File: src/rtl/dvi_in_pkg.sv
// -----------------------------------------------------------------------------
// dvi_in_pkg
// Shared types and defaults for the DVI/HDMI receive-path link monitor.
//   link_state_t : supervisor FSM states
//   DEF_*        : default parameter values for the monitor and its line timer
//   ALL_ALIGNED  : ch_aligned pattern meaning all three TMDS channels aligned
//   sat_inc8     : saturating 8-bit increment used for the retry counter
// -----------------------------------------------------------------------------
package dvi_in_pkg;

  typedef enum logic [2:0] {
    WAIT_RST   = 3'd0,
    WAIT_ALIGN = 3'd1,
    VERIFY     = 3'd2,
    UP         = 3'd3,
    REQUEST    = 3'd4
  } link_state_t;

  localparam int DEF_LINE_W        = 12;
  localparam int DEF_TMO_W         = 20;
  localparam int DEF_ALIGN_TIMEOUT = 1000000;
  localparam int DEF_STABLE_LINES  = 16;
  localparam int DEF_MAX_BAD_LINES = 4;

  localparam logic [2:0] ALL_ALIGNED = 3'b111;

  // Increment that sticks at 255 instead of wrapping.
  function automatic logic [7:0] sat_inc8(input logic [7:0] v);
    if (v == 8'hFF) begin
      return 8'hFF;
    end else begin
      return v + 8'd1;
    end
  endfunction

endpackage

File: src/rtl/dvi_in_line_timer.sv
// -----------------------------------------------------------------------------
// dvi_in_line_timer
// Measures the decoded hsync period in pclk1x cycles.
//   clk          in   pixel clock (pclk1x)
//   rst_n        in   synchronous active-low reset
//   hsync        in   decoded hsync from channel 0
//   period_valid out  one-cycle strobe on each registered hsync rising edge
//   period       out  cycles since the previous edge (counter + 1)
//   hs_timeout   out  period counter saturated, no edge seen for too long
// -----------------------------------------------------------------------------
module dvi_in_line_timer
  import dvi_in_pkg::*;
#(
  parameter int LINE_W = DEF_LINE_W
) (
  input  logic              clk,
  input  logic              rst_n,
  input  logic              hsync,
  output logic              period_valid,
  output logic [LINE_W-1:0] period,
  output logic              hs_timeout
);

  localparam logic [LINE_W-1:0] CNT_MAX = {LINE_W{1'b1}};
  localparam logic [LINE_W-1:0] CNT_ONE = LINE_W'(1);

  logic              hs_q,      hs_d;
  logic              hs_prev_q, hs_prev_d;
  logic [LINE_W-1:0] cnt_q,     cnt_d;
  logic              rise;

  // Edge detect on the registered hsync and next value of the period counter.
  always_comb begin
    hs_d       = hsync;
    hs_prev_d  = hs_q;
    rise       = hs_q & ~hs_prev_q;
    hs_timeout = (cnt_q == CNT_MAX);
    if (rise) begin
      cnt_d = '0;
    end else if (hs_timeout) begin
      cnt_d = cnt_q;
    end else begin
      cnt_d = cnt_q + CNT_ONE;
    end
    // A saturated counter reports the ceiling rather than wrapping to zero.
    if (hs_timeout) begin
      period = CNT_MAX;
    end else begin
      period = cnt_q + CNT_ONE;
    end
    period_valid = rise;
  end

  // hsync sampling registers and period counter.
  always_ff @(posedge clk) begin
    if (!rst_n) begin
      hs_q      <= 1'b0;
      hs_prev_q <= 1'b0;
      cnt_q     <= '0;
    end else begin
      hs_q      <= hs_d;
      hs_prev_q <= hs_prev_d;
      cnt_q     <= cnt_d;
    end
  end

endmodule

File: src/rtl/dvi_in_link_monitor.sv
// -----------------------------------------------------------------------------
// dvi_in_link_monitor
// Supervises the DVI/HDMI receive path after PLL lock: waits for word
// alignment on all TMDS channels, verifies a stable hsync period, reports the
// link as up, and requests a receive-path reset when bring-up fails or the
// link is lost.
//   pclk1x      in   pixel clock
//   rst_n       in   synchronous active-low reset
//   locked      in   PLL/MMCM lock
//   in_rst      in   receive-path reset currently applied (reset controller)
//   ch_aligned  in   per-channel word-alignment done
//   hsync       in   decoded hsync, channel 0
//   rst_request out  reset request to the reset controller
//   link_up     out  link verified and stable
//   line_period out  last accepted hsync period in pclk1x cycles
//   retry_count out  saturating count of issued reset requests
// -----------------------------------------------------------------------------
module dvi_in_link_monitor
  import dvi_in_pkg::*;
#(
  parameter int LINE_W        = DEF_LINE_W,
  parameter int TMO_W         = DEF_TMO_W,
  parameter int ALIGN_TIMEOUT = DEF_ALIGN_TIMEOUT,
  parameter int STABLE_LINES  = DEF_STABLE_LINES,
  parameter int MAX_BAD_LINES = DEF_MAX_BAD_LINES
) (
  input  logic              pclk1x,
  input  logic              rst_n,
  input  logic              locked,
  input  logic              in_rst,
  input  logic [2:0]        ch_aligned,
  input  logic              hsync,
  output logic              rst_request,
  output logic              link_up,
  output logic [LINE_W-1:0] line_period,
  output logic [7:0]        retry_count
);

  localparam int GOOD_W = $clog2(STABLE_LINES + 1);
  localparam int BAD_W  = $clog2(MAX_BAD_LINES + 1);

  localparam logic [TMO_W-1:0]  TMO_LAST  = TMO_W'(ALIGN_TIMEOUT - 1);
  localparam logic [TMO_W-1:0]  TMO_ONE   = TMO_W'(1);
  localparam logic [GOOD_W-1:0] GOOD_ONE  = GOOD_W'(1);
  localparam logic [GOOD_W-1:0] GOOD_DONE = GOOD_W'(STABLE_LINES);
  localparam logic [BAD_W-1:0]  BAD_ONE   = BAD_W'(1);
  localparam logic [BAD_W-1:0]  BAD_LIMIT = BAD_W'(MAX_BAD_LINES);

  link_state_t       state_q,       state_d;
  logic [TMO_W-1:0]  tmo_q,         tmo_d;
  logic [GOOD_W-1:0] good_q,        good_d;
  logic [BAD_W-1:0]  bad_q,         bad_d;
  logic [LINE_W-1:0] ref_period_q,  ref_period_d;
  logic              ref_seen_q,    ref_seen_d;
  logic [LINE_W-1:0] line_period_q, line_period_d;
  logic              link_up_q,     link_up_d;
  logic              rst_request_q, rst_request_d;
  logic [7:0]        retry_q,       retry_d;

  logic              period_valid;
  logic [LINE_W-1:0] period;
  logic              hs_timeout;
  logic              all_aligned;
  logic              tmo_expired;
  logic [GOOD_W-1:0] good_next;
  logic [BAD_W-1:0]  bad_next;

  dvi_in_line_timer #(
    .LINE_W (LINE_W)
  ) u_line_timer (
    .clk          (pclk1x),
    .rst_n        (rst_n),
    .hsync        (hsync),
    .period_valid (period_valid),
    .period       (period),
    .hs_timeout   (hs_timeout)
  );

  // Next-state, counter and output logic of the supervisor FSM.
  always_comb begin
    state_d       = state_q;
    tmo_d         = tmo_q;
    good_d        = good_q;
    bad_d         = bad_q;
    ref_period_d  = ref_period_q;
    ref_seen_d    = ref_seen_q;
    line_period_d = line_period_q;
    retry_d       = retry_q;

    all_aligned = (ch_aligned == ALL_ALIGNED);
    tmo_expired = (tmo_q == TMO_LAST);
    good_next   = (period == ref_period_q) ? (good_q + GOOD_ONE) : GOOD_ONE;
    bad_next    = bad_q + BAD_ONE;

    // Lock loss overrides every state; the reset controller handles it itself.
    if (!locked) begin
      state_d = WAIT_RST;
    end else begin
      case (state_q)
        WAIT_RST: begin
          if (!in_rst) begin
            state_d = WAIT_ALIGN;
            tmo_d   = '0;
          end else begin
            state_d = WAIT_RST;
          end
        end

        WAIT_ALIGN: begin
          // Timeout is checked first so it wins over a late alignment.
          if (tmo_expired) begin
            state_d = REQUEST;
          end else if (all_aligned) begin
            state_d      = VERIFY;
            tmo_d        = '0;
            good_d       = '0;
            ref_period_d = '0;
            ref_seen_d   = 1'b0;
          end else begin
            tmo_d = tmo_q + TMO_ONE;
          end
        end

        VERIFY: begin
          if (!all_aligned || hs_timeout || tmo_expired) begin
            state_d = REQUEST;
          end else begin
            tmo_d = tmo_q + TMO_ONE;
            if (period_valid) begin
              // The first edge only anchors timing; its period predates VERIFY.
              if (!ref_seen_q) begin
                ref_seen_d = 1'b1;
              end else begin
                good_d       = good_next;
                ref_period_d = period;
                if (good_next == GOOD_DONE) begin
                  state_d       = UP;
                  line_period_d = period;
                  bad_d         = '0;
                end else begin
                  state_d = VERIFY;
                end
              end
            end else begin
              state_d = VERIFY;
            end
          end
        end

        UP: begin
          if (!all_aligned || hs_timeout) begin
            state_d = REQUEST;
          end else if (period_valid) begin
            if (period == line_period_q) begin
              bad_d = '0;
            end else begin
              bad_d = bad_next;
              if (bad_next == BAD_LIMIT) begin
                state_d = REQUEST;
              end else begin
                state_d = UP;
              end
            end
          end else begin
            state_d = UP;
          end
        end

        REQUEST: begin
          if (in_rst) begin
            state_d = WAIT_RST;
          end else begin
            state_d = REQUEST;
          end
        end

        default: begin
          state_d = WAIT_RST;
        end
      endcase
    end

    // One retry per entry into REQUEST, never while already there.
    if ((state_d == REQUEST) && (state_q != REQUEST)) begin
      retry_d = sat_inc8(retry_q);
    end else begin
      retry_d = retry_q;
    end

    link_up_d     = (state_d == UP);
    rst_request_d = (state_d == REQUEST);
  end

  // State, counters and registered outputs.
  always_ff @(posedge pclk1x) begin
    if (!rst_n) begin
      state_q       <= WAIT_RST;
      tmo_q         <= '0;
      good_q        <= '0;
      bad_q         <= '0;
      ref_period_q  <= '0;
      ref_seen_q    <= 1'b0;
      line_period_q <= '0;
      link_up_q     <= 1'b0;
      rst_request_q <= 1'b0;
      retry_q       <= 8'd0;
    end else begin
      state_q       <= state_d;
      tmo_q         <= tmo_d;
      good_q        <= good_d;
      bad_q         <= bad_d;
      ref_period_q  <= ref_period_d;
      ref_seen_q    <= ref_seen_d;
      line_period_q <= line_period_d;
      link_up_q     <= link_up_d;
      rst_request_q <= rst_request_d;
      retry_q       <= retry_d;
    end
  end

  assign rst_request = rst_request_q;
  assign link_up     = link_up_q;
  assign line_period = line_period_q;
  assign retry_count = retry_q;

endmodule

File: config.mk
export PLATFORM = asap7
export DESIGN_NAME = dvi_in_link_monitor
export DESIGN_NICKNAME = d
export VERILOG_FILES = /design/src/rtl/dvi_in_pkg.sv /design/src/rtl/dvi_in_line_timer.sv /design/src/rtl/dvi_in_link_monitor.sv
export SDC_FILE = /design/constraint.sdc
export NUM_CORES = 1
export LEC_CHECK = 0
export BUFFER_PORTS_ARGS = -buffer_cell BUFx2_ASAP7_75t_R
export CORE_UTILIZATION = 40
export CORNER = WC
export DETAILED_ROUTE_END_ITERATION = 10
export PLACE_DENSITY_LB_ADDON = 0.3
export REMOVE_ABC_BUFFERS = 1
export SETUP_SLACK_MARGIN = 30.0
export SLEW_MARGIN = 20
export SYNTH_ARGS = -nofsm -noshare
export SYNTH_HDL_FRONTEND = slang
export SYNTH_SLANG_ARGS = --single-unit
export TNS_END_PERCENT = 1
File: constraint.sdc
# times in ps, capacitances in fF
create_clock -name pclk1x -period 660 [get_ports pclk1x]
set_input_delay 99 -clock pclk1x [delete_from_list [all_inputs] [get_ports pclk1x]]
set_output_delay 99 -clock pclk1x [all_outputs]
set_load 1 [all_outputs]
; ---- After elaboration in Yosys (flattened, before gate mapping)
; Index checks and enable logic that the tools add are counted.
[op_classes]
n_addsub = 5
n_eq_ne = 24
mux = 47
bitwise_logic = 4
n_reduce_logical = 14
[ops]
columns = op, count
row1 = $mux 20, 4
row2 = $mux 12, 6
row3 = $pmux 20 s3, 1
row4 = $mux 3, 18
row5 = $mux 5, 6
row6 = $eq 12x12->1, 2
row7 = $pmux 12 s2, 1
row8 = $add 20x1->20 const B, 1
row9 = $eq 20x20->1 const B, 1
row10 = $ne 2x2->1 const B, 9
row11 = $pmux 3 s5, 1
row12 = $add 12x1->12 const B, 1
row13 = $eq 12x12->1 const B, 1
row14 = $eq 3x3->1 const B, 4
row15 = $reduce_and 6->1, 2
row16 = $pmux 5 s2, 1
row17 = $eq 3x2->1 const B, 3
row18 = $add 8x1->8 const B, 1
row19 = $eq 8x8->1 const B, 1
row20 = $mux 8, 1
row21 = $reduce_and 8->1, 1
row22 = $reduce_and 7->1, 1
row23 = $mux 1, 6
row24 = $pmux 3 s2, 1
row25 = other kinds (16), 20
[totals]
ff_bits = 80
output_inout_bits = 22

; ---- Logic depth before layout (Yosys ltp)
; Gate-level depths: netlist (run 1).
[depth]
ltp_word = 13
ltp_mapped = 14
mapped_depth_nobuf = 9

; ---- By module
; A second synthesis (run 1) with hierarchy kept.
[hier_totals]
hier_cells = 554
hier_area_um2 = 68.264
[modules_own_cells]
columns = module, instances, cells_each, area_per_inst_um2, seq_area_each_um2
row1 = dvi_in_link_monitor, 1, 483, 58.305, 18.954
row2 = dvi_in_line_timer, 1, 71, 9.958, 4.082

; ---- Least setup slack after synthesis (run 1)
; OpenSTA, ideal clock, no wires.
[synth_path]
kind = reg-to-reg
start = reg u_line_timer.cnt_q[0]
end = reg retry_q[5], in the netlist retry_count[5]
setup_time_ps = 8.1
t_arrival_ps = 724.1
path_slack_ps = -72.2
stages_incl_launch_ff = 15
path_buffers = 5
period_less_slack_ps = 732.2
path_cell_list = DFFHQNx1 BUFx6f OR4x1 OR5x1 BUFx3 BUFx12f OAI21x1 XNOR2x2 OR5x1 OA31x2 OAI21x1 BUFx6f NOR3x1 OA211x2 BUFx4f
[synth_between]
elab_chain_cells = 13
elab_cells_between_ends = 20
classes_between = 1 x add/sub / 5 x eq/ne / 11 x mux / 3 x reduce/logical
[synth_rtl]
columns = item, line_no
row1 = from (decl), dvi_in_line_timer.sv:29  ; logic [LINE_W-1:0] cnt_q, cnt_d;
row2 = from (signal assigned), dvi_in_line_timer.sv:63  ; cnt_q <= cnt_d;
row3 = $add 12x1->12 or $eq 12x12->1 (tied branches), "dvi_in_line_timer.sv:49, dvi_in_line_timer.sv:37"
row4 = $mux 12, dvi_in_line_timer.sv:46  ; if (hs_timeout) begin
row5 = $eq 12x12->1, dvi_in_link_monitor.sv:92  ; good_next = (period == ref_period_q) ? (good_q + GOOD_ONE) : GOOD_ONE;
row6 = $mux 5, dvi_in_link_monitor.sv:92
row7 = $eq 5x5->1, dvi_in_link_monitor.sv:136  ; if (good_next == GOOD_DONE) begin
row8 = $mux 1, dvi_in_link_monitor.sv:136
row9 = $mux 3, dvi_in_link_monitor.sv:131  ; if (!ref_seen_q) begin
row10 = $mux 3, dvi_in_link_monitor.sv:129  ; if (period_valid) begin
row11 = $mux 3, dvi_in_link_monitor.sv:125  ; if (!all_aligned || hs_timeout || tmo_expired) begin
row12 = $pmux 3 s5 *, dvi_in_link_monitor.sv:99  ; case (state_q)
row13 = $mux 3 *, dvi_in_link_monitor.sv:96  ; if (!locked) begin
row14 = $eq 3x3->1 *, dvi_in_link_monitor.sv:184  ; if ((state_d == REQUEST) && (state_q != REQUEST)) begin
row15 = $logic_and 1x1->1 *, dvi_in_link_monitor.sv:184
row16 = to (signal assigned), dvi_in_link_monitor.sv:217  ; retry_q <= retry_d;
row17 = to (decl), dvi_in_link_monitor.sv:58  ; logic [7:0] retry_q, retry_d;
; Every way passes the cells marked *; elsewhere a longest branch is shown, timed or not.
; A chain may end at the register's enable or synchronous reset.

; ---- Worst setup path in the final report (run 1)
[layout_path]
start = reg u_line_timer.cnt_q[9]
end = reg retry_q[2], in the netlist retry_count[2]
; The elaborated chain is that of the path after synthesis.

==> flow_summary_export.csv, run 1 <==
group,metric,value,unit
run_status,status,"finished with violations",
run_status,violations,"negative setup slack",
critical_path,crit_arrival,750,ps
placed_design,place_ws,-19.9,ps
critical_path,slowest_stage,"OR5x1",
sta,post-route-min-period,676,ps
global_routing,grt_pass1_wl,2200,um
critical_path,required,735,ps
drt,vias_per_cell,7.01,
logic_synthesis,synth_area_leaders,"DFFHQNx1 33%, AND3x1 6.1%, AND2x2 5.2%",
critical_path,end_kind,"flip-flop",
global_routing,grt_overflow_total,0,
drt,dr.pass1.iters,4,
sta,tns,-110,ps
cts,clockRootBuffer,"BUFx4",
sta,tightestPinTransition,187,ps
finish,final_cell_mix,"79 x DFFHQNx1, 78 x BUFx2, 51 x INVx1, 48 x AND3x1, 42 x AND2x2",
placed_design,portBuffers,29,
finish,final_common_cell,"DFFHQNx1",
die,coreArea,171,sq um
logic_synthesis,yosys.area_share.simple,32.5,%
drt,drt-total-wl,1340,um
sta,finalMaxSlewViolations,0,
drt,wire_per_inst,1.84,um
logic_synthesis,yosysTopAreaCell,"DFFHQNx1",
power,irDropWorstVdd,1.02,mV
die,ioPinCount,30,
finish,n_antenna_cell,0,
logic_synthesis,synthArstFlopShare,0,%
cts,clock_path_buffers,2,
global_routing,grt_max_degree,35,
global_routing,grt_pass1_vias,4804,
logic_synthesis,synth-adder-area-share,0,%
logic_synthesis,synthCells,567,
drt,drtIter0Drc,113,
worst_hold_path,hold_class,"in2reg",
sta,max_freq,1480,MHz
logic_synthesis,yosys_warnings,1,
sta,setup_viol,12,
finish,areaGrowthSynthToFinish,12.5,%
flow_run,maxCapViolCount,0,
power,powerDensity,2430,mW/mm^2
cts,cts_max_level,3,
die,rows,48,
critical_path,path_cells,"OR4x1 > OR5x1 > BUFx3 > OAI21x1 > XNOR2x2 > OR5x1 > OA31x2 > OAI21x1 > BUFx6f > OR3x1 > OA211x2",
logic_synthesis,yosys.area.top_type_share,32.7,%
cts,clkSinkCount,79,
logic_synthesis,synth_comb_area_leader,"simple AND/OR/NAND/NOR gates",
die,die_h,15.3,um
critical_path,crit_family,"simple AND/OR/NAND/NOR gates",
cts,cts_buffers,9,
drt,postRouteAntennaNets,0,
drt,drc,0,
sta,rsz0062_at_grt,"true",
logic_synthesis,synth_xor_area_share,7.06,%
finish,num-fill-cells,859,
finish,stdcell_area,79.3,sq um
sta,hold_violations,0,
logic_synthesis,synth_compound_area_share,19.2,%
finish,nNetsFinal,637,
finish,drive_above_1_share,42.4,%
logic_synthesis,ys_seq_area_share,32.7,%
power,leakage,1170,nW
logic_synthesis,synth_ff_type,"DFFHQNx1",
critical_path,cp-start-kind,"flip-flop",
critical_path,slowest_delay,99,ps
critical_path,crit_buf_inv,2,
cts,cts_tree,"done",
cts,insertion_delay,95,ps
global_routing,grt_util_all_layers,7.25,%
placed_design,routabilityCongestion,0.571,
placed_design,placed_cell_area,76.7,sq um
placed_design,dpl.hpwl,1000,um
drt,via_count,5105,
sta,relSlewSlack,41.6,%
critical_path,crit_type,"reg2reg",
logic_synthesis,synth_seq_cells,79,
cts,clk_pin_slew,38,ps
logic_synthesis,avgSynthCellArea,0.124,sq um
logic_synthesis,syn-cell-area,70.4,sq um
sta,fin_crit_sh,102,%
die,start_util,41.1,%
die,die_w,15.3,um
logic_synthesis,synth_cell_types,34,
sta,postLayoutSetupSlackWorst,-15.5,ps
sta,fin_skew,7.86,ps
finish,multi_input_area,41.8,sq um
finish,seqCellArea,23.0,sq um
die,die_area,233,sq um
critical_path,critPathMaxFanout,7,
[layout make-up]
type	count	share of cell area [%]
Timing Repair Buffer	96	9.90
Clock inverter	2	0.239
Sequential cell	79	29.1
Tap cell	96	3.53
Inverter	52	2.89
Multi-Input combinational cell	391	52.8
Clock buffer	12	1.60
[layer usage]
layer | track usage (%) | wire, um
M2 | 16.3 | 545
M3 | 14.6 | 672
M4 | 2.04 | 86
M5 | 2.29 | 33
M6 | 0 | 0
M7 | 0 | 0
[final timing paths]
check / slack (ps) / to / from / depth (start not counted)
worst max-delay path: -16 / retry_count[2] / u_line_timer.cnt_q[9] / 11
worst min-delay path: 31 / u_line_timer.hs_prev_d / hsync / 2
worst max register to register: -16 / retry_count[2] / u_line_timer.cnt_q[9] / 11
worst min register to register: 91 / retry_count[7] / retry_count[7] / 1
[registers in the layout (all words and copies together) (netlist names), 2 cells and up]
name / count
ref_period_q: 12
state_q: 2
line_period: 12
u_line_timer.cnt_q: 12
tmo_q: 20
retry_count: 8
bad_q: 3
good_q: 5
[per-stage QoR]
step / power (mW) / hold WS, ps / std cells / utilization [%]
after floorplan: 0.127 / 85.7 / 522 / -
after global placement: 0.132 / 89.4 / 708 / 44.7
after detailed placement: 0.132 / 90.8 / 708 / 44.7
after CTS: 0.194 / 26.7 / 728 / 45.9
after global routing: 0.198 / 21.0 / 728 / 46.2
final: 0.193 / 30.9 / 728 / 46.2
[cell families (layout without fill, tap and decap cells)]
| family | count (synthesis) | in the layout |
|---|---|---|
| AND/OR/NAND/NOR | 243 | 243 |
| AO/OA/AOI/OAI | 117 | 117 |
| buffers and inverters | 97 | 162 |
| flip-flops | 79 | 79 |
| XOR/XNOR | 31 | 31 |
[worst register-to-register path: cells and delay by family, from the launching register on]
family          cells  stage delay [ps]
flops               1               87
xor+xnor            1               61
buf+inv             2               88
compound gates      4              137
simple gates        4              283
[power by group]
part / leakage, nW / switching, mW / internal, mW
logic: 950 / 0.00773 / 0.00680
registers: 199 / 0.000440 / 0.112
clock network: 23.7 / 0.0381 / 0.0271
total: 1170 / 0.0463 / 0.145
[cells in the mapped netlist (4+ instances only)]
cell type / number
XNOR2x2: 19
NOR2x1: 31
OA21x2: 35
AND3x1: 49
BUFx3: 5
DFFHQNx1: 79
AOI21x1: 8
AND5x1: 4
OR2x2: 13
AND2x2: 42
AND4x1: 7
NOR3x1: 8
AO21x1: 14
XOR2x2: 12
NAND2x1: 30
INVx1: 52
OR3x1: 34
OA31x2: 4
OR5x1: 9
OA211x2: 23
OAI21x1: 22
OR4x1: 12
BUFx2: 36
[repair_timing]
item,in CTS,in global routing
cloned,1,0
setup buffers,5,0
endpoints found under the setup margin,36,55
gates resized for setup,6,8
pin swaps,17,26
hold buffers,0,0
Power figures use the tool's default switching activity.
==> run 2: changes to the inputs <==
--- a/config.mk
+++ b/config.mk
@@ -9,11 +9,14 @@
 export CORE_UTILIZATION = 40
 export CORNER = WC
 export DETAILED_ROUTE_END_ITERATION = 10
-export PLACE_DENSITY_LB_ADDON = 0.3
+export GPL_TIMING_DRIVEN = 1
+export PLACE_DENSITY_LB_ADDON = 0.12
 export REMOVE_ABC_BUFFERS = 1
 export SETUP_SLACK_MARGIN = 30.0
 export SLEW_MARGIN = 20
 export SYNTH_ARGS = -nofsm -noshare
 export SYNTH_HDL_FRONTEND = slang
+export SYNTH_HIERARCHICAL = 1
+export SYNTH_MINIMUM_KEEP_SIZE = 0
 export SYNTH_SLANG_ARGS = --single-unit
 export TNS_END_PERCENT = 1
==> flow_summary_export.csv, run 2 <==
group,metric,value,unit
run_status,status,"finished with violations",
run_status,violations,"negative setup slack",
drt,drt-total-wl,1310,um
drt,vias_per_cell,6.89,
sta,tightestPinTransition,179,ps
global_routing,grt_util_all_layers,7.26,%
placed_design,placed_cells,672,
critical_path,critPathMaxFanout,24,
logic_synthesis,synth_compound_area_share,21.4,%
drt,dr.pass1.iters,2,
power,irDropWorstVdd,1.30,mV
global_routing,m4_usage,1.69,%
cts,clock_path_buffers,2,
logic_synthesis,yosys.area.top_type_share,33.7,%
logic_synthesis,synth.most_common_cell,"DFFHQNx1",
cts,insertion_delay,95,ps
finish,areaGrowthSynthToFinish,10.1,%
global_routing,grt_max_degree,25,
sta,post-route-min-period,700,ps
logic_synthesis,synth_area_leaders,"DFFHQNx1 34%, XOR2x2 6.3%, OA211x2 5.5%",
finish,top_register,"tmo_q",
power,p_switching,0.0481,mW
global_routing,grt-busiest-layer,"M2",
logic_synthesis,yosysTopAreaCell,"DFFHQNx1",
finish,final_cell_mix,"79 x DFFHQNx1, 70 x BUFx2, 66 x INVx1, 35 x NAND2x1, 35 x OA21x2",
sta,tns,-674,ps
critical_path,end_kind,"flip-flop",
power,powerDensity,2800,mW/mm^2
placed_design,portBuffers,29,
logic_synthesis,synth_comb_area_leader,"simple AND/OR/NAND/NOR gates",
global_routing,grt_pass1_wl,2140,um
logic_synthesis,synthArstFlopShare,0,%
critical_path,crit_end,"line_period[9]",
worst_hold_path,hold_class,"in2reg",
sta,max_freq,1430,MHz
logic_synthesis,yosys.area_share.simple,28.3,%
finish,n_antenna_cell,0,
cts,clockRootBuffer,"BUFx4",
finish,instances_no_fill,692,
logic_synthesis,synthCells,554,
finish,final_common_cell,"DFFHQNx1",
power,p_sw_share,22.8,%
drt,drtIter0Drc,122,
logic_synthesis,synth_seq_cells,79,
critical_path,r2r-start,"u_line_timer/cnt_q[2]",
flow_run,maxCapViolCount,0,
placed_design,routabilityCongestion,0.558,
cts,cts_tree,"done",
critical_path,required,732,ps
logic_synthesis,synth_ff_type,"DFFHQNx1",
logic_synthesis,synth_cell_types,38,
logic_synthesis,synth-adder-area-share,0,%
sta,fin_crit_sh,106,%
sta,relSlewSlack,44.0,%
power,seq_power_share,53.3,%
critical_path,reg2reg_to,"line_period[9]",
power,combPwrFrac,8.5,%
critical_path,ff2ff_path_depth,13,
logic_synthesis,syn-cell-area,68.3,sq um
drt,drc,0,
sta,hold_violations,0,
global_routing,grtUsagem2,16.6,%
die,ioPinCount,30,
power,leakage,1090,nW
power,p_clk_share,38.2,%
critical_path,cp-start-kind,"flip-flop",
sta,finalMaxSlewViolations,0,
die,rows,48,
critical_path,crit_type,"reg2reg",
logic_synthesis,yosys_warnings,33,
global_routing,grt_overflow_total,0,
placed_design,dpl.hpwl,968,um
cts,clkSinkCount,79,
global_routing,grt_pass1_vias,4488,
drt,wire_per_inst,1.89,um
finish,largest_register_ffs,20,
critical_path,crit_path_start,"u_line_timer/cnt_q[2]",
power,internal_power,0.161,mW
cts,cts_buffers,9,
logic_synthesis,ys_seq_area_share,33.7,%
sta,postLayoutSetupSlackWorst,-39.6,ps
critical_path,reg2reg_slack,-40,ps
sta,rsz0062_at_grt,"true",
cts,cts_max_level,3,
die,die_h,15.1,um
drt,via_count,4770,
critical_path,crit_arrival,772,ps
sta,setup_viol,22,
logic_synthesis,avgSynthCellArea,0.123,sq um
die,start_util,40.5,%
die,die_w,15.1,um
global_routing,grt_use_m3,14.9,%
drt,postRouteAntennaNets,0,
logic_synthesis,synth.top_cells.by_count,"79 x DFFHQNx1, 66 x INVx1, 40 x BUFx2",
finish,drive_above_1_share,42.4,%
die,coreArea,169,sq um
logic_synthesis,synth_xor_area_share,6.34,%
finish,nNetsFinal,600,
sta,fin_skew,7.48,ps
die,die_area,227,sq um
cts,clk_pin_slew,36,ps
[run 2: worst min-delay path by stage]
stage / startpoint / endpoint / slack, ps / cells after the start
after detailed placement: u_line_timer/hs_prev_d / u_line_timer/hs_prev_q / 94 / 2
after global routing: hsync / u_line_timer/hs_prev_d / 23 / 2
after floorplan: u_line_timer/hs_prev_d / u_line_timer/hs_prev_q / 93 / 2
final: hsync / u_line_timer/hs_prev_d / 33 / 2
after global placement: u_line_timer/hs_prev_d / u_line_timer/hs_prev_q / 94 / 2
after CTS: hsync / u_line_timer/hs_prev_d / 29 / 2
[run 2: layer usage]
layer  vias to the layer above  wire, um
M1                        1963         -
M2                        2617       572
M3                         164       648
M4                          26        63
M5                           0        25
M6                           0         0
M7                           -         0
[run 2: power by group through the flow]
stage | Clock [mW] | Combinational, mW | Sequential [mW]
2_1_floorplan | 0 | 0.0113 | 0.117
3_3_place_gp | 0 | 0.0170 | 0.117
3_5_place_dp | 0 | 0.0172 | 0.117
4_1_cts | 0.0820 | 0.0178 | 0.112
5_1_grt | 0.0857 | 0.0188 | 0.112
6_report | 0.0806 | 0.0178 | 0.112
[run 2: what timing repair did]
item / 4_1_cts / 5_1_grt
pin swaps: 14 / 12
resized for setup: 3 / 4
setup buffers: 4 / 1
hold buffers: 0 / 0
setup endpoints to repair: 31 / 31
[run 2: kinds of logic after synthesis]
logic type      Yosys count
buf+inv                 117
simple gates            204
compound gates          127
xor+xnor                 27
flops                    79
[run 2: critical path, cell delays in order, from the launching register on]
cell,delay (ps)
DFFHQNx1,87
BUFx2,40
OR4x1,67
OR3x1,53
OR2x2,39
OA21x2,47
XOR2x2,57
AND4x1,45
AND3x1,45
NAND2x1,15
OR4x1,66
BUFx6f,47
NAND2x1,22
OA211x2,41
[run 2: through the flow]
stage                     total power, mW  util (%)  area, sq um  setup slack (ps)  hold WS [ps]
final                               0.211      44.5         75.1             -39.6          33.0
after global routing                0.217      44.5         75.1             -57.6          23.0
after CTS                           0.212      44.4         74.9             -41.2          29.0
after detailed placement            0.134      43.0         72.5             -56.5          93.6
after global placement              0.134      43.0         72.5             -50.7          93.8
after floorplan                     0.128         -         64.2              -111          92.5
[run 2: final cells by class]
type,instances,area [sq um]
Timing Repair Buffer,78,6.05
Inverter,66,2.89
Multi-Input combinational cell,358,38.4
Clock inverter,1,0.0729
Fill cell,877,93.5
Clock buffer,14,1.87
Sequential cell,79,23.0
Tap cell,96,2.80
==> run 3: changes to the inputs <==
==> constraint.sdc (replaced) <==
# times in ps, capacitances in fF
create_clock -name pclk1x -period 660 [get_ports pclk1x]
set_input_delay 33 -clock pclk1x [delete_from_list [all_inputs] [get_ports pclk1x]]
set_output_delay 33 -clock pclk1x [all_outputs]
set_load 0.5 [all_outputs]
==> flow_summary_export.csv, run 3 (same netlist as run 2, synthesis figures left out) <==
group,metric,value,unit
sta,tns,-714,ps
sta,tightestPinTransition,179,ps
power,irDropWorstVdd,1.31,mV
sta,fin_crit_sh,106,%
sta,finalMaxSlewViolations,0,
finish,drive_above_1_share,42.8,%
drt,routed.top_layer,"M5",
sta,postLayoutSetupSlackWorst,-41.7,ps
sta,rsz0062_at_grt,"true",
power,leakage,1100,nW
global_routing,grt_util_all_layers,7.27,%
cts,insertion_delay,95,ps
cts,cts_buffers,9,
placed_design,portBuffers,29,
cts,clock_path_buffers,2,
global_routing,grt_overflow_total,0,
die,die_w,15.1,um
drt,wl_m3,647,um
sta,setup_viol,22,
cts,clk_pin_slew,37,ps
global_routing,grt_max_degree,25,
placed_design,routabilityCongestion,0.558,
critical_path,crit_path_start,"u_line_timer/cnt_q[2]",
critical_path,crit_arrival,774,ps
finish,nNetsFinal,604,
critical_path,end_kind,"flip-flop",
finish,instances_no_fill,696,
finish,top_register,"tmo_q",
run_status,status,"finished with violations",
drt,wire_per_inst,1.88,um
die,die_area,227,sq um
sta,hold_ws,8.34,ps
worst_hold_path,hold_class,"in2reg",
drt,postRouteAntennaNets,0,
drt,dr.pass1.iters,3,
die,die_h,15.1,um
global_routing,grt_pass1_wl,2150,um
drt,vias_per_cell,6.80,
cts,clkSinkCount,79,
finish,final_cell_mix,"79 x DFFHQNx1, 74 x BUFx2, 66 x INVx1, 35 x NAND2x1, 35 x OA21x2",
drt,drtIter0Drc,116,
finish,final_common_cell,"DFFHQNx1",
critical_path,critPathMaxFanout,24,
die,coreArea,169,sq um
run_status,violations,"negative setup slack",
finish,largest_register_ffs,20,
flow_run,maxCapViolCount,0,
critical_path,required,732,ps
sta,fin_skew,7.59,ps
power,powerDensity,2800,mW/mm^2
global_routing,grt_pass1_vias,4499,
die,start_util,40.5,%
sta,post-route-min-period,702,ps
placed_design,place_ws,-56.5,ps
sta,hold_violations,0,
drt,wl_m2,572,um
finish,n_antenna_cell,0,
critical_path,crit_type,"reg2reg",
drt,wl_m4,64,um
drt,drc,0,
cts,cts_tree,"done",
sta,max_freq,1430,MHz
drt,via_count,4734,
finish,num-fill-cells,879,
finish,final_util,44.7,%
critical_path,r2r-start,"u_line_timer/cnt_q[2]",
critical_path,cp-start-kind,"flip-flop",
sta,relSlewSlack,44.2,%
finish,areaGrowthSynthToFinish,10.5,%
cts,clockRootBuffer,"BUFx4",
drt,drt-total-wl,1310,um
die,rows,48,
placed_design,placed_cells,672,
worst_hold_path,worstHoldStart,"in_rst",
die,ioPinCount,30,
placed_design,dpl.hpwl,968,um
cts,cts_max_level,3,
[run 3: cell types whose count changed in the layout (fill, tap and decap cells not counted)]
cell,before,now
BUFx2,70,74
[run 3: per-layer routing]
metal | track usage, % | up-vias
M1 | - | 1971
M2 | 16.5 | 2580
M3 | 14.9 | 156
M4 | 1.69 | 27
M5 | 2.10 | 0
M6 | 0 | 0
M7 | 0 | -
[run 3: worst paths after layout]
path | end | slack [ps] | depth (start not counted)
worst max-delay path | line_period[9] | -42 | 13
worst min-delay path | state_q[2] | 8 | 4
worst max register to register | line_period[9] | -42 | 13
worst min register to register | u_line_timer/hs_prev_q | 94 | 2
[run 3: critical path: stages, from the launching register on]
cell	delay [ps]
DFFHQNx1	88
BUFx2	40
OR4x1	67
OR3x1	53
OR2x2	39
OA21x2	47
XOR2x2	57
AND4x1	45
AND3x1	45
NAND2x1	15
OR4x1	66
BUFx6f	47
NAND2x1	22
OA211x2	41
[run 3: through the flow]
| stage | instance area, sq um | total power [mW] |
|---|---|---|
| after global routing | 75.4 | 0.217 |
| after CTS | 75.2 | 0.212 |
| after floorplan | 64.2 | 0.128 |
| after detailed placement | 72.5 | 0.134 |
| after global placement | 72.5 | 0.134 |
| final | 75.4 | 0.211 |
[run 3: area by class of cell]
type / instances / area, sq um / area share [%]
multi-input cells: 358 / 38.4 / 50.9
inverters: 66 / 2.89 / 3.83
repair buffers: 82 / 6.34 / 8.41
clock buffers: 14 / 1.87 / 2.47
well taps: 96 / 2.80 / 3.71
flip-flops and latches: 79 / 23.0 / 30.5
clock inverters: 1 / 0.0729 / 0.0967
[run 3: timing repair]
item,in CTS,in global routing
gates resized for setup,3,4
setup buffers,4,1
pin swaps,14,12
endpoints found under the hold margin,2,0
hold buffers,4,0
setup endpoints to repair,31,31
[run 3: power breakdown]
group          internal, mW  total [mW]  switching, mW
registers             0.112       0.112       0.000486
logic               0.00817      0.0181        0.00908
clock network        0.0419      0.0806         0.0386
total                 0.162       0.211         0.0482
